**src/rtl/mem_arbiter_if.sv**
```systemverilog
// Shared bus between the two requesters, the arbiter and the external
// synchronous RAM (registered read data, one cycle after the address edge).
interface mem_arbiter_if #(
    parameter int SIZE = 8
);
    logic            req0, req1;
    logic            we0, we1;
    logic [SIZE-1:0] addr0, addr1;
    logic [15:0]     din0, din1;
    logic            gnt0, gnt1;
    logic            rvalid0, rvalid1;
    logic [15:0]     dout0, dout1;
    logic            ram_we;
    logic [SIZE-1:0] ram_addr;
    logic [15:0]     ram_din;
    logic [15:0]     ram_dout;
    logic [7:0]      conflict_cnt;

    modport slave (
        input  req0, req1, we0, we1, addr0, addr1, din0, din1, ram_dout,
        output gnt0, gnt1, rvalid0, rvalid1, dout0, dout1,
               ram_we, ram_addr, ram_din, conflict_cnt
    );

    modport master (
        output req0, req1, we0, we1, addr0, addr1, din0, din1, ram_dout,
        input  gnt0, gnt1, rvalid0, rvalid1, dout0, dout1,
               ram_we, ram_addr, ram_din, conflict_cnt
    );
endinterface

```
**src/rtl/mem_arbiter.sv**
```systemverilog
// Two-port round-robin arbiter in front of a single-port synchronous RAM.
// One access per cycle; read data returns one cycle after its grant.

module mem_arbiter_port #(
    parameter int DW = 16
) (
    input  logic          clk,
    input  logic          rst,
    input  logic          gnt_i,
    input  logic          we_i,
    input  logic [DW-1:0] ram_dout_i,
    output logic          rvalid_o,
    output logic [DW-1:0] dout_o
);
    logic rvalid_d, rvalid_q;

    always_comb begin
        rvalid_d = gnt_i & ~we_i;
    end

    always_ff @(posedge clk) begin
        if (rst) rvalid_q <= 1'b0;
        else     rvalid_q <= rvalid_d;
    end

    assign rvalid_o = rvalid_q;
    assign dout_o   = rvalid_q ? ram_dout_i : '0;
endmodule

module mem_arbiter #(
    parameter int SIZE = 8
) (
    input  logic        clk,
    input  logic        rst,
    mem_arbiter_if.slave bus
);
    localparam int NUM_PORTS = 2;
    localparam int DW        = 16;

    typedef enum logic [1:0] {
        IDLE = 2'd0,
        GNT0 = 2'd1,
        GNT1 = 2'd2
    } state_t;

    state_t state_q, state_d;
    logic   last_q, last_d;     // 1 = port 1 won the most recent grant
    logic [7:0] cnt_q, cnt_d;

    logic [NUM_PORTS-1:0]           req, we, gnt, rvalid;
    logic [NUM_PORTS-1:0][SIZE-1:0] addr;
    logic [NUM_PORTS-1:0][DW-1:0]   din, dout;
    logic                           conflict;
    logic                           ram_we;
    logic [SIZE-1:0]                ram_addr;
    logic [DW-1:0]                  ram_din;

    assign req  = {bus.req1, bus.req0};
    assign we   = {bus.we1, bus.we0};
    assign addr = {bus.addr1, bus.addr0};
    assign din  = {bus.din1, bus.din0};

    // A granted request is consumed, so leaving GNTn only looks at the
    // other port; same-port repeats always pass through IDLE.
    always_comb begin
        state_d = state_q;
        case (state_q)
            IDLE: begin
                if (req[0] && req[1]) state_d = last_q ? GNT0 : GNT1;
                else if (req[0])      state_d = GNT0;
                else if (req[1])      state_d = GNT1;
            end
            GNT0:    state_d = req[1] ? GNT1 : IDLE;
            GNT1:    state_d = req[0] ? GNT0 : IDLE;
            default: state_d = IDLE;
        endcase
    end

    always_comb begin
        last_d = last_q;
        if (state_d == GNT0)      last_d = 1'b0;
        else if (state_d == GNT1) last_d = 1'b1;
    end

    assign gnt[0] = (state_q == GNT0);
    assign gnt[1] = (state_q == GNT1);

    // A cycle counts when the port left waiting is still asking.
    assign conflict = (gnt[0] & req[1]) | (gnt[1] & req[0]);

    always_comb begin
        cnt_d = cnt_q;
        if (conflict && (cnt_q != 8'hFF)) cnt_d = cnt_q + 8'd1;
    end

    always_comb begin
        ram_we   = 1'b0;
        ram_addr = '0;
        ram_din  = '0;
        case (state_q)
            GNT0: begin
                ram_we   = we[0];
                ram_addr = addr[0];
                ram_din  = din[0];
            end
            GNT1: begin
                ram_we   = we[1];
                ram_addr = addr[1];
                ram_din  = din[1];
            end
            default: ;
        endcase
    end

    always_ff @(posedge clk) begin
        if (rst) begin
            state_q <= IDLE;
            last_q  <= 1'b1;
            cnt_q   <= 8'd0;
        end else begin
            state_q <= state_d;
            last_q  <= last_d;
            cnt_q   <= cnt_d;
        end
    end

    for (genvar i = 0; i < NUM_PORTS; i++) begin : g_port
        mem_arbiter_port #(.DW(DW)) u_port (
            .clk        (clk),
            .rst        (rst),
            .gnt_i      (gnt[i]),
            .we_i       (we[i]),
            .ram_dout_i (bus.ram_dout),
            .rvalid_o   (rvalid[i]),
            .dout_o     (dout[i])
        );
    end

    assign bus.gnt0         = gnt[0];
    assign bus.gnt1         = gnt[1];
    assign bus.rvalid0      = rvalid[0];
    assign bus.rvalid1      = rvalid[1];
    assign bus.dout0        = dout[0];
    assign bus.dout1        = dout[1];
    assign bus.ram_we       = ram_we;
    assign bus.ram_addr     = ram_addr;
    assign bus.ram_din      = ram_din;
    assign bus.conflict_cnt = cnt_q;
endmodule

```
**src/flat_wrapper.sv**
```systemverilog
// flat-port wrapper written by rule: the top's interface ports become plain ports
module mem_arbiter_flat 
#(
    parameter int SIZE = 8
)
  (clk, rst, bus_req0, bus_req1, bus_we0, bus_we1, bus_addr0, bus_addr1, bus_din0, bus_din1, bus_ram_dout, bus_gnt0, bus_gnt1, bus_rvalid0, bus_rvalid1, bus_dout0, bus_dout1, bus_ram_we, bus_ram_addr, bus_ram_din, bus_conflict_cnt);
  mem_arbiter_if #(.SIZE(SIZE)) bus_i ();
  input  logic clk;
  input  logic rst;
  input wire logic [$bits(bus_i.req0)-1:0] bus_req0;
  input wire logic [$bits(bus_i.req1)-1:0] bus_req1;
  input wire logic [$bits(bus_i.we0)-1:0] bus_we0;
  input wire logic [$bits(bus_i.we1)-1:0] bus_we1;
  input wire logic [$bits(bus_i.addr0)-1:0] bus_addr0;
  input wire logic [$bits(bus_i.addr1)-1:0] bus_addr1;
  input wire logic [$bits(bus_i.din0)-1:0] bus_din0;
  input wire logic [$bits(bus_i.din1)-1:0] bus_din1;
  input wire logic [$bits(bus_i.ram_dout)-1:0] bus_ram_dout;
  output wire logic [$bits(bus_i.gnt0)-1:0] bus_gnt0;
  output wire logic [$bits(bus_i.gnt1)-1:0] bus_gnt1;
  output wire logic [$bits(bus_i.rvalid0)-1:0] bus_rvalid0;
  output wire logic [$bits(bus_i.rvalid1)-1:0] bus_rvalid1;
  output wire logic [$bits(bus_i.dout0)-1:0] bus_dout0;
  output wire logic [$bits(bus_i.dout1)-1:0] bus_dout1;
  output wire logic [$bits(bus_i.ram_we)-1:0] bus_ram_we;
  output wire logic [$bits(bus_i.ram_addr)-1:0] bus_ram_addr;
  output wire logic [$bits(bus_i.ram_din)-1:0] bus_ram_din;
  output wire logic [$bits(bus_i.conflict_cnt)-1:0] bus_conflict_cnt;
  assign bus_i.req0 = bus_req0;
  assign bus_i.req1 = bus_req1;
  assign bus_i.we0 = bus_we0;
  assign bus_i.we1 = bus_we1;
  assign bus_i.addr0 = bus_addr0;
  assign bus_i.addr1 = bus_addr1;
  assign bus_i.din0 = bus_din0;
  assign bus_i.din1 = bus_din1;
  assign bus_i.ram_dout = bus_ram_dout;
  assign bus_gnt0 = bus_i.gnt0;
  assign bus_gnt1 = bus_i.gnt1;
  assign bus_rvalid0 = bus_i.rvalid0;
  assign bus_rvalid1 = bus_i.rvalid1;
  assign bus_dout0 = bus_i.dout0;
  assign bus_dout1 = bus_i.dout1;
  assign bus_ram_we = bus_i.ram_we;
  assign bus_ram_addr = bus_i.ram_addr;
  assign bus_ram_din = bus_i.ram_din;
  assign bus_conflict_cnt = bus_i.conflict_cnt;
  mem_arbiter #(.SIZE(SIZE)) u_core (.clk(clk), .rst(rst), .bus(bus_i));
endmodule
```
**config.mk**
```make
export PLATFORM = asap7
export DESIGN_NAME = mem_arbiter_flat
export DESIGN_NICKNAME = d
export VERILOG_FILES = /design/src/rtl/mem_arbiter_if.sv /design/src/rtl/mem_arbiter.sv /design/src/flat_wrapper.sv
export SDC_FILE = /design/constraint.sdc
export NUM_CORES = 1
export LEC_CHECK = 0
export BUFFER_PORTS_ARGS = -buffer_cell BUFx2_ASAP7_75t_R
export CAP_MARGIN = 20
export CORE_MARGIN = 3
export CORE_UTILIZATION = 37
export CORNER = TC
export CTS_CLUSTER_DIAMETER = 40
export DETAILED_ROUTE_END_ITERATION = 10
export PLACE_DENSITY = 0.81
export SLEW_MARGIN = 10
export SYNTH_ARGS = -nofsm -noshare
export SYNTH_HDL_FRONTEND = slang
export SYNTH_HIERARCHICAL = 1
export SYNTH_MINIMUM_KEEP_SIZE = 0
export SYNTH_SLANG_ARGS = --single-unit
```
**constraint.sdc**
```tcl
# times in ps, capacitances in fF
create_clock -name clk -period 307 [get_ports clk]
set_clock_uncertainty 5 [all_clocks]
set_input_delay 30.7 -clock clk [delete_from_list [all_inputs] [get_ports clk]]
set_output_delay 30.7 -clock clk [all_outputs]
set_load 2 [all_outputs]
```
== Word-level counts from Yosys, hierarchy flattened ==
Cells that the tools add are included.
Operators by class
  add/sub/neg operators: 1
  multipliers: 0
  div/mod/pow operators: 0
  $lt $le $gt $ge: 0
  equal/unequal tests: 5
  shift-type cells: 0
  mux-type cells: 14
  bitwise operators: 7
  reduce and logical (&&, ||, !) cells: 4
Operators with widths (number)
  $mux W16: 2
  $pmux W16 S2: 1
  $pmux W8 S2: 1
  $mux W2: 5
  $add A8 B1 Y8 const B: 1
  $ne A8 B8 Y1 const B: 1
  $pmux W2 S3: 1
  $and A1 B1 Y1: 4
  $eq A2 B1 Y1 const B: 2
  $eq A2 B2 Y1 const B: 2
  $mux W1: 3
  $logic_and A1 B1 Y1: 2
  $logic_not A2 Y1: 1
  $not A1 Y1: 2
  $pmux W1 S2: 1
  $reduce_bool A2 Y1: 1
  $or A1 B1 Y1: 1
Storage, ports and cells
  flip-flop bits (word level): 13
  latch bits: 0
  RAM bits: 0
  ROM bits: 0
  input bits: 70
  output and inout bits: 69
  logic and storage cells: 36
  memories: 0

== Depth between registers and ports, before layout ==
Gate-level depths: netlist of run 1.
  word-level depth: 7
  mapped depth: 5
  depth with buffers taken out: 5

== By module ==
Netlist of run 1, hierarchy kept.
By module, submodules not included
  mem_arbiter: times used 1, cells an instance 92, area each 11.285 um2, seq. area each 3.208 um2
  mem_arbiter_port: times used 2, cells an instance 22, area each 2.741 um2, seq. area each 0.292 um2

== Worst setup path before layout of run 1 ==
OpenSTA, ideal clock, no wires.
  path kind: reg2reg
  from: register u_core.cnt_q[1] (netlist: u_core/bus.conflict_cnt[1])
  to: register u_core.cnt_q[1] (netlist: u_core/bus.conflict_cnt[1])
  library setup time: 17.6 ps
  arrival: 247.4 ps
  data required time: 284.4 ps
  slack: 37.0 ps
  stages on the path, launching flop included: 6
  path buffers: 0
  clock period less this slack: 270.0 ps
  path through: DFFHQNx1 OR4x1 OR4x1 OA211x2 XNOR2x2 AND2x2
Between the ends
  cells in the longest elaborated chain, start to end: 2
  elaborated cells between the ends (all ways): 3
  those cells by class: 1 x add/sub; 1 x eq/ne; 1 x reduce/logical
Ends and longest elaborated chain
  from (decl): line mem_arbiter.sv:48  | logic [7:0] cnt_q, cnt_d;
  from (signal assigned): line mem_arbiter.sv:123  | cnt_q <= cnt_d;
  parallel branches: the longest is 2 deep, another holds $add A8 B1 Y8
Several ways; the timed one is not identified.
A chain may end at the register's enable or synchronous reset.

== Worst setup path in the final report of run 1 ==
  from: register u_core.state_q[1]
  to: output bus_ram_addr[1]
Between the ends
  cells in the longest elaborated chain, start to end: 2
  elaborated cells between the ends (all ways): 3
  those cells by class: 2 x eq/ne; 1 x mux
Ends and longest elaborated chain
  from (decl): line mem_arbiter.sv:46  | state_t state_q, state_d;
  from (signal assigned): line mem_arbiter.sv:121  | state_q <= state_d;
  $eq A2 B2 Y1 / $eq A2 B1 Y1 (equally long branches): line mem_arbiter.sv:100  | case (state_q)
  $pmux W8 S2 (*): line mem_arbiter.sv:100
  to (decl): line flat_wrapper.sv:26  | output wire logic [$bits(bus_i.ram_addr)-1:0] bus_ram_addr;
Every way passes the cells marked *; elsewhere a longest branch is shown, timed or not.

==> results.txt, run 1 <==
The run gives 0.386 as the starting utilization of the core area. The timing-limited maximum frequency is 3.43 GHz. The tools report the count of endpoints failing hold in the final timing report as 0. The number of input and output port buffers inserted came out at 138. The share of the synthesized area in the top cell type was 0.226; the die outline area was 162 sq um. The root buffer cell chosen for the clock tree is BUFx2. Relative to the synthesized area, the layout overhead comes to 65.6%. The tools report the placement-stage worst setup slack as 26.2 ps.

Net count after synthesis: 206. The logs give 0 for the overall overflow remaining after global route and 3 for the number of buffers created by CTS. The maximum fanout along the worst path is 27, and the amount of wire on M4 after detailed routing is 168 um. The tools report the cell count after placement as 316. The via count of the first global-routing pass is 1,848. The non-filler instance count after layout is 320, and the vias per cell is 5.92.

Along the worst hold path, the cell count comes to 2. The tools report the sort of element at the start of the critical path as a flop. The register area share after synthesis is 0.226.

The worst hold path terminates at u_core/state_q[1]. For this block, the routed nets add up to 827 um of wire. Once detailed placement completed, the half-perimeter wirelength came to 758 um. The first detailed-routing pass ran for 2 iterations.

The die height was 12.7 um; the core region area was 43.4 sq um. The run gives 0 as the number of buffers added to fix hold violations after cts. Final setup violation count: 0.

Across the run, the number of max-cap violations was 0. Count of antenna-violating nets left after detailed routing: 0. The origin of the critical flop-to-flop path is u_core/bus.conflict_cnt[1].

Summed over all instances, the cell type with the most area after synthesis is DFFHQNx1. The cell area that synthesis handed to floorplanning was 16.8 sq um. In this run the core area contains 24 standard-cell rows.

For the level count of the clock H-tree, the log shows 1. Averaged over all synthesized cells, the footprint is 0.123 sq um. Total area of multi-input combinational cells: 11.3 sq um. The routed layout has 1,894 vias. Yosys printed 35 warnings. The number of distinct library cells after synthesis was 22; the max-slew violation count was 0. The floorplan step set the die width to 12.7 um. Setup slack closes at 15.2 ps.

The power per standard cell area came out at 4840 nW/um^2. Setup repair after global routing left no endpoint under its margin. The run finished with clean final reports. The logs give 0 for the antenna diode count and 1.43 mV for the maximum ir drop on the vdd rail. After detailed routing, the average wire length per cell comes to 2.58 um. The share of final-layout standard cells stronger than drive strength 1 was 0.710; the number of instances in the synthesized netlist was 136.

The share of the cycle needed by the critical path after routing was 0.951. After the first detailed-routing iteration, the DRC count stood at 40. The clock passes through at most 2 buffers.

The worst setup path is of the reg -> out kind. For the worst setup path, the data arrival time is 256 ps. For flop-to-flop paths, the worst setup slack is 27 ps. At the later pin of the worst-skew pair, clock insertion delay measures 41 ps. During I/O placement, the number of pins put on the boundary was 139. For this block, wires on M2 add up to 222 um. Summing all flip-flop and latch instances after layout gives 3.79 sq um. After filler insertion, the fill cell instance count of the layout stands at 248. The relative slew slack is 0.769.

The worst setup path is captured at a primary output. The leakage component of the power is 30.0 nW. Entering global routing, the biggest net connects 28 pins. STA puts the critical path data required time at 271 ps.

The final estimated routing congestion in global placement is 0.588. In this run the critical register-to-register path is captured at u_core/bus.conflict_cnt[2]. Final setup TNS: 0 ps.

After synthesis, the cell types taking the most area are DFFHQNx1, AO22x1, AND2x4. TritonCTS built the clock tree. The M3 wire length came out at 254 um. After the last flow step, the layout net total stands at 343.

The total clock sinks was 13; the clock transition time at the flip-flop clock pins of the worst setup and hold paths was 23 ps. The tools report the global-route usage over all layers as 0.0582. The minimum period implied by the final worst setup slack came out at 292 ps. The first global-routing pass estimated 1.14 mm of wire. For the pin with the worst max-slew slack, the measured transition is 73.9 ps.

After synthesis the netlist holds a flip-flop and latch count of 13. The number of cells on the worst reg-to-reg path is 5. The worst hold path startpoint was bus_req1.

In this run the worst hold path is classified as in -> reg. For this run, design rule violations remaining after detail routing come to 0.
==> placed cells by master, fill, tap and decap left out <==
cell type  instances
AND2x2            17
AND2x4            18
AND3x1             5
AND4x1             1
AO21x1             4
AO22x1            25
AOI21x1            1
BUFx2            142
DFFHQNx1          13
INVx1             16
INVx4              2
NAND2x1            3
NOR2x1             4
NOR2x2             1
NOR3x1             1
OA211x2            5
OA21x2             4
OAI21x1            2
OR2x2              3
OR3x1              2
OR4x1              2
XNOR2x2            1
==> per-stage QoR <==
step / util / cell area [sq um] / total power [W] / hold WS, ps
final: 0.640 / 27.8 / 0.000134 / 2.76
after global routing: 0.640 / 27.8 / 0.000139 / 0.574
after CTS: 0.638 / 27.7 / 0.000135 / 1.77
after detailed placement: 0.632 / 27.4 / 0.000108 / 50.0
after global placement: 0.632 / 27.4 / 0.000108 / 50.4
after floorplan: - / 16.8 / 0.0000793 / 22.6
==> layer usage <==
metal	up-vias	GRT usage	share of wire
M7	-	0	0
M6	0	0	0
M1	740	-	-
M2	851	0.0920	0.27
M3	186	0.0795	0.31
M4	117	0.0573	0.20
M5	0	0.0699	0.22
==> cells in the mapped netlist <==
cell type / number
INVx1: 16
XNOR2x2: 1
AND3x1: 5
AO22x1: 25
NOR3x1: 1
BUFx2: 4
AND2x4: 18
AOI21x1: 1
OR4x1: 2
OAI21x1: 2
OR3x1: 2
DFFHQNx1: 13
OA211x2: 5
INVx4: 2
NAND2x1: 3
OR2x2: 3
AND2x2: 17
AND4x1: 1
AO21x1: 4
NOR2x1: 5
OA21x2: 4
BUFx12f: 2
==> worst max-delay path, stage by stage, from the launching register on <==
cell and delay [ps]:
DFFHQNx1 65, INVx1 29, AND2x2 54, AO22x1 39, BUFx2 23
==> report_power, final <==
part	switching (W)	internal (W)
Combinational	0.0000238	0.0000283
Clock	0.0000157	0.0000132
Sequential	0.00000169	0.0000516
==> cell families (layout without fill, tap and decap cells) <==
logic type / Yosys count / after routing / share of synthesized area
DFF: 13 / 13 / 0.226
xor gates and xnor gates: 1 / 1 / 0.00957
AOI/OAI and AO/OA: 41 / 41 / 0.297
buffers and inverters: 24 / 160 / 0.101
and+or+nand+nor: 57 / 57 / 0.367
==> flip-flops by register name, summed over array words and instances (netlist names) <==
register and count:
u_core/bus.conflict_cnt 8, u_core/last_q 1, u_core/g_port.u_port/rvalid_o 2, u_core/state_q 2
==> area by class of cell <==
cell class,count,area share
Inverter,18,0.0315
Clock buffer,4,0.0105
Tap cell,48,0.0504
Timing Repair Buffer,138,0.362
Multi-Input combinational cell,99,0.409
Sequential cell,13,0.137
==> how the worst max path moves through the flow <==
stage                                    start                    endpoint  slack (ps)  depth (start not counted)
detailed placement  u_core/bus.conflict_cnt[1]  u_core/bus.conflict_cnt[1]          26                          5
global route                 u_core/state_q[1]             bus_ram_din[11]           2                          4
global placement    u_core/bus.conflict_cnt[1]  u_core/bus.conflict_cnt[1]          30                          5
finish                       u_core/state_q[1]             bus_ram_addr[1]          15                          4
floorplan           u_core/bus.conflict_cnt[1]  u_core/bus.conflict_cnt[1]          37                          5
CTS                          u_core/state_q[1]              bus_ram_din[6]           5                          4
==> what timing repair did <==
item,CTS,global route
setup endpoints to repair,0,25
gates resized for setup,0,1
setup buffers,0,0
No activity file was read; power rests on OpenSTA's default activity.
==> run 2: changes to the inputs <==
--- a/config.mk
+++ b/config.mk
@@ -10,6 +10,7 @@
 export CORE_MARGIN = 3
 export CORE_UTILIZATION = 37
 export CORNER = TC
+export CTS_BUF_LIST = BUFx16f_ASAP7_75t_R
 export CTS_CLUSTER_DIAMETER = 40
 export DETAILED_ROUTE_END_ITERATION = 10
 export PLACE_DENSITY = 0.81
==> run 2 against run 1 <==
Effect of this change: count of clock-buffer cells in the layout decreased by 1; routed wire length increased by 0.85%; final area is 2.4% higher; power rose by 46%; largest cell class unchanged; via count is 0.53% lower; largest power group is now clock.
==> results.txt, run 2 (synthesis results as in run 1) <==
Amount of wire on M4 after detailed routing: 170 um. The tools report the final estimated routing congestion in global placement as 0.588. From synthesis to final layout, the design area changed by 69.5%. The run gives 222 um as the routed length on M2.

In this run the register-to-register setup slack is 27 ps. The floorplan step defined a core boundary enclosing 43.4 sq um. The die is 12.7 um tall. The register with the most flip-flops in the layout has 8 of them. For the utilization after layout, the log shows 0.655. The via count of the first global-routing pass was 1,865. For the worst flop-to-flop path, the logic depth is 5.

After floorplanning, the core was divided into 24 placement rows. The largest net degree at the start of global routing was 28; the number of cells traversed by the worst hold path was 2. Kind of critical path: reg -> out. In this run the critical register-to-register path is launched from u_core/bus.conflict_cnt[1]. The floorplan step set the die width to 12.7 um.

The run gives 271 ps as the data required time of the critical path. The worst register-to-register path ends at u_core/bus.conflict_cnt[3]. The run gives 0.0590 as the global-route usage over all layers.

The number of fill cells is 244. In the routed design, unresolved DRC markers number 0. IR analysis of the VDD net gives a maximum drop of 2.68 mV. The die covers 162 sq um.

Post-CTS timing repair inserted 0 buffers for setup. The detail route stage leaves a number of antenna-violating nets equal to 0. The iteration-0 DRC count of the detailed router is 44.

The share of the cycle needed by the critical path after routing was 0.950. STA classifies the critical path endpoint as a primary output. For this design the ratio of total power to cell area is 6910 nW/um^2. Share of final-layout standard cells stronger than drive strength 1: 0.702. The number of input and output port buffers inserted works out to 138.

The leakage component of the power was 31.2 nW. Setup violations remaining at the end of the flow were counted as 0. Gates resized during post-CTS repair numbered 0. The worst hold path terminates at u_core/state_q[1]. Vias per cell: 5.89.

Leaving out fill and tap cells, the most frequent cell in the layout is BUFx2. The overall via count from detail_route came out at 1,884. Clock transition time at the flip-flop clock pins of the worst setup and hold paths: 8 ps. The worst setup path is launched from a flop.

After global routing the overflow that remains totals 0. The top-level I/O count came out at 139. The repair_antennas step left the layout with diodes totalling 0. Timing would allow up to 3.43 GHz.

TritonCTS built the clock tree. After clock tree synthesis, the flow added hold-fix buffers numbering 0. Wire segments on M3 add up to 260 um in the final route. The tools report the total half-perimeter wirelength after legalization and detailed placement as 758 um. Along the worst path, the maximum fanout reaches 27. The relative slew slack came out at 0.586. Count of endpoints failing hold in the final timing report: 0. The data arrival at the endpoint of the critical path came out at 256 ps. The average routed wire per standard cell came out at 2.61 um. Summed over all failing endpoints, the final setup total negative slack is 0 ps. Setup repair after global routing left no endpoint under its margin. In the layout the commonest cells are BUFx2, AO22x1, AND2x4.

For this run, the post-layout net count is 343. Type of the tightest min-delay check: in -> reg. The worst hold path begins at bus_req1. The starting utilization of the core area was 0.386; the minimum period implied by the final worst setup slack was 292 ps. The tools report the max-slew violation count as 0. TritonCTS created 3 clock buffers. Final wirelength: 834 um. The clock latency reported for the late side of the worst-skew pair was 35 ps; the max capacitance violation total was 0. The flow ran to the end, and the final reports show no timing, DRC or antenna violations. The total clock sinks was 13. The tools report the level count of the clock H-tree as 1. At the pin with the least slew margin, the transition time is 132 ps.

For the global-route wire length before repair, the log shows 1.16 mm. For this run, the detailed router's first-pass iteration total came to 2. The longest clock path from root to sink contains 2 buffers. CTS placed an instance of BUFx16f at the clock tree root.
==> run 2: cell types whose count changed in the layout (fill, tap and decap cells not counted) <==
cell,previous run,this run
BUFx2,142,138
BUFx16f,0,3
INVx1,16,17
NOR2x1,4,5
NOR2x2,1,0
==> run 2: power breakdown <==
| part | total [W] | leakage [nW] | internal, W | switching, W |
|---|---|---|---|---|
| Sequential | 0.0000544 | 2.87 | 0.0000528 | 0.00000161 |
| Combinational | 0.0000520 | 26.8 | 0.0000283 | 0.0000237 |
| Clock | 0.0000899 | 1.56 | 0.0000680 | 0.0000219 |
==> run 2: worst max-delay path, stage by stage, from the launching register on <==
cell	delay, ps
DFFHQNx1	61
INVx1	24
NOR2x1	58
AO22x1	51
BUFx2	24
==> run 2: layout make-up <==
type	count	area (sq um)	share of cell area
flip-flops and latches	13	3.79	0.133
repair buffers	138	10.1	0.354
multi-input cells	99	11.3	0.397
clock buffers	3	0.962	0.0339
clock inverters	1	0.0437	0.00154
well taps	48	1.40	0.0493
inverters	18	0.875	0.0308
==> run 2: metrics by stage <==
stage	cell area, sq um	setup slack (ps)	total power [W]	hold slack (ps)	std cells
floorplan	16.8	37.0	0.0000793	22.6	136
global placement	27.4	29.7	0.000108	50.4	316
detailed placement	27.4	26.2	0.000108	50.0	316
CTS	28.4	15.7	0.000197	12.5	320
global route	28.4	2.32	0.000202	13.4	320
finish	28.4	15.4	0.000196	13.2	320
==> run 2: how the worst max path moves through the flow <==
stage | startpoint | to | slack (ps) | depth (start not counted)
after floorplan | u_core/bus.conflict_cnt[1] | u_core/bus.conflict_cnt[1] | 37 | 5
after global placement | u_core/bus.conflict_cnt[1] | u_core/bus.conflict_cnt[1] | 30 | 5
after detailed placement | u_core/bus.conflict_cnt[1] | u_core/bus.conflict_cnt[1] | 26 | 5
after CTS | u_core/state_q[1] | bus_ram_din[6] | 16 | 4
after global routing | u_core/state_q[1] | bus_ram_din[6] | 2 | 4
final | u_core/state_q[1] | bus_ram_addr[1] | 15 | 4
==> run 2: per-layer routing <==
layer	global-route usage	vias up	share of wire
M7	0	-	0
M6	0	0	0
M5	0.0699	0	0.22
M4	0.0580	116	0.20
M3	0.0819	191	0.31
M2	0.0928	837	0.27
M1	-	740	-
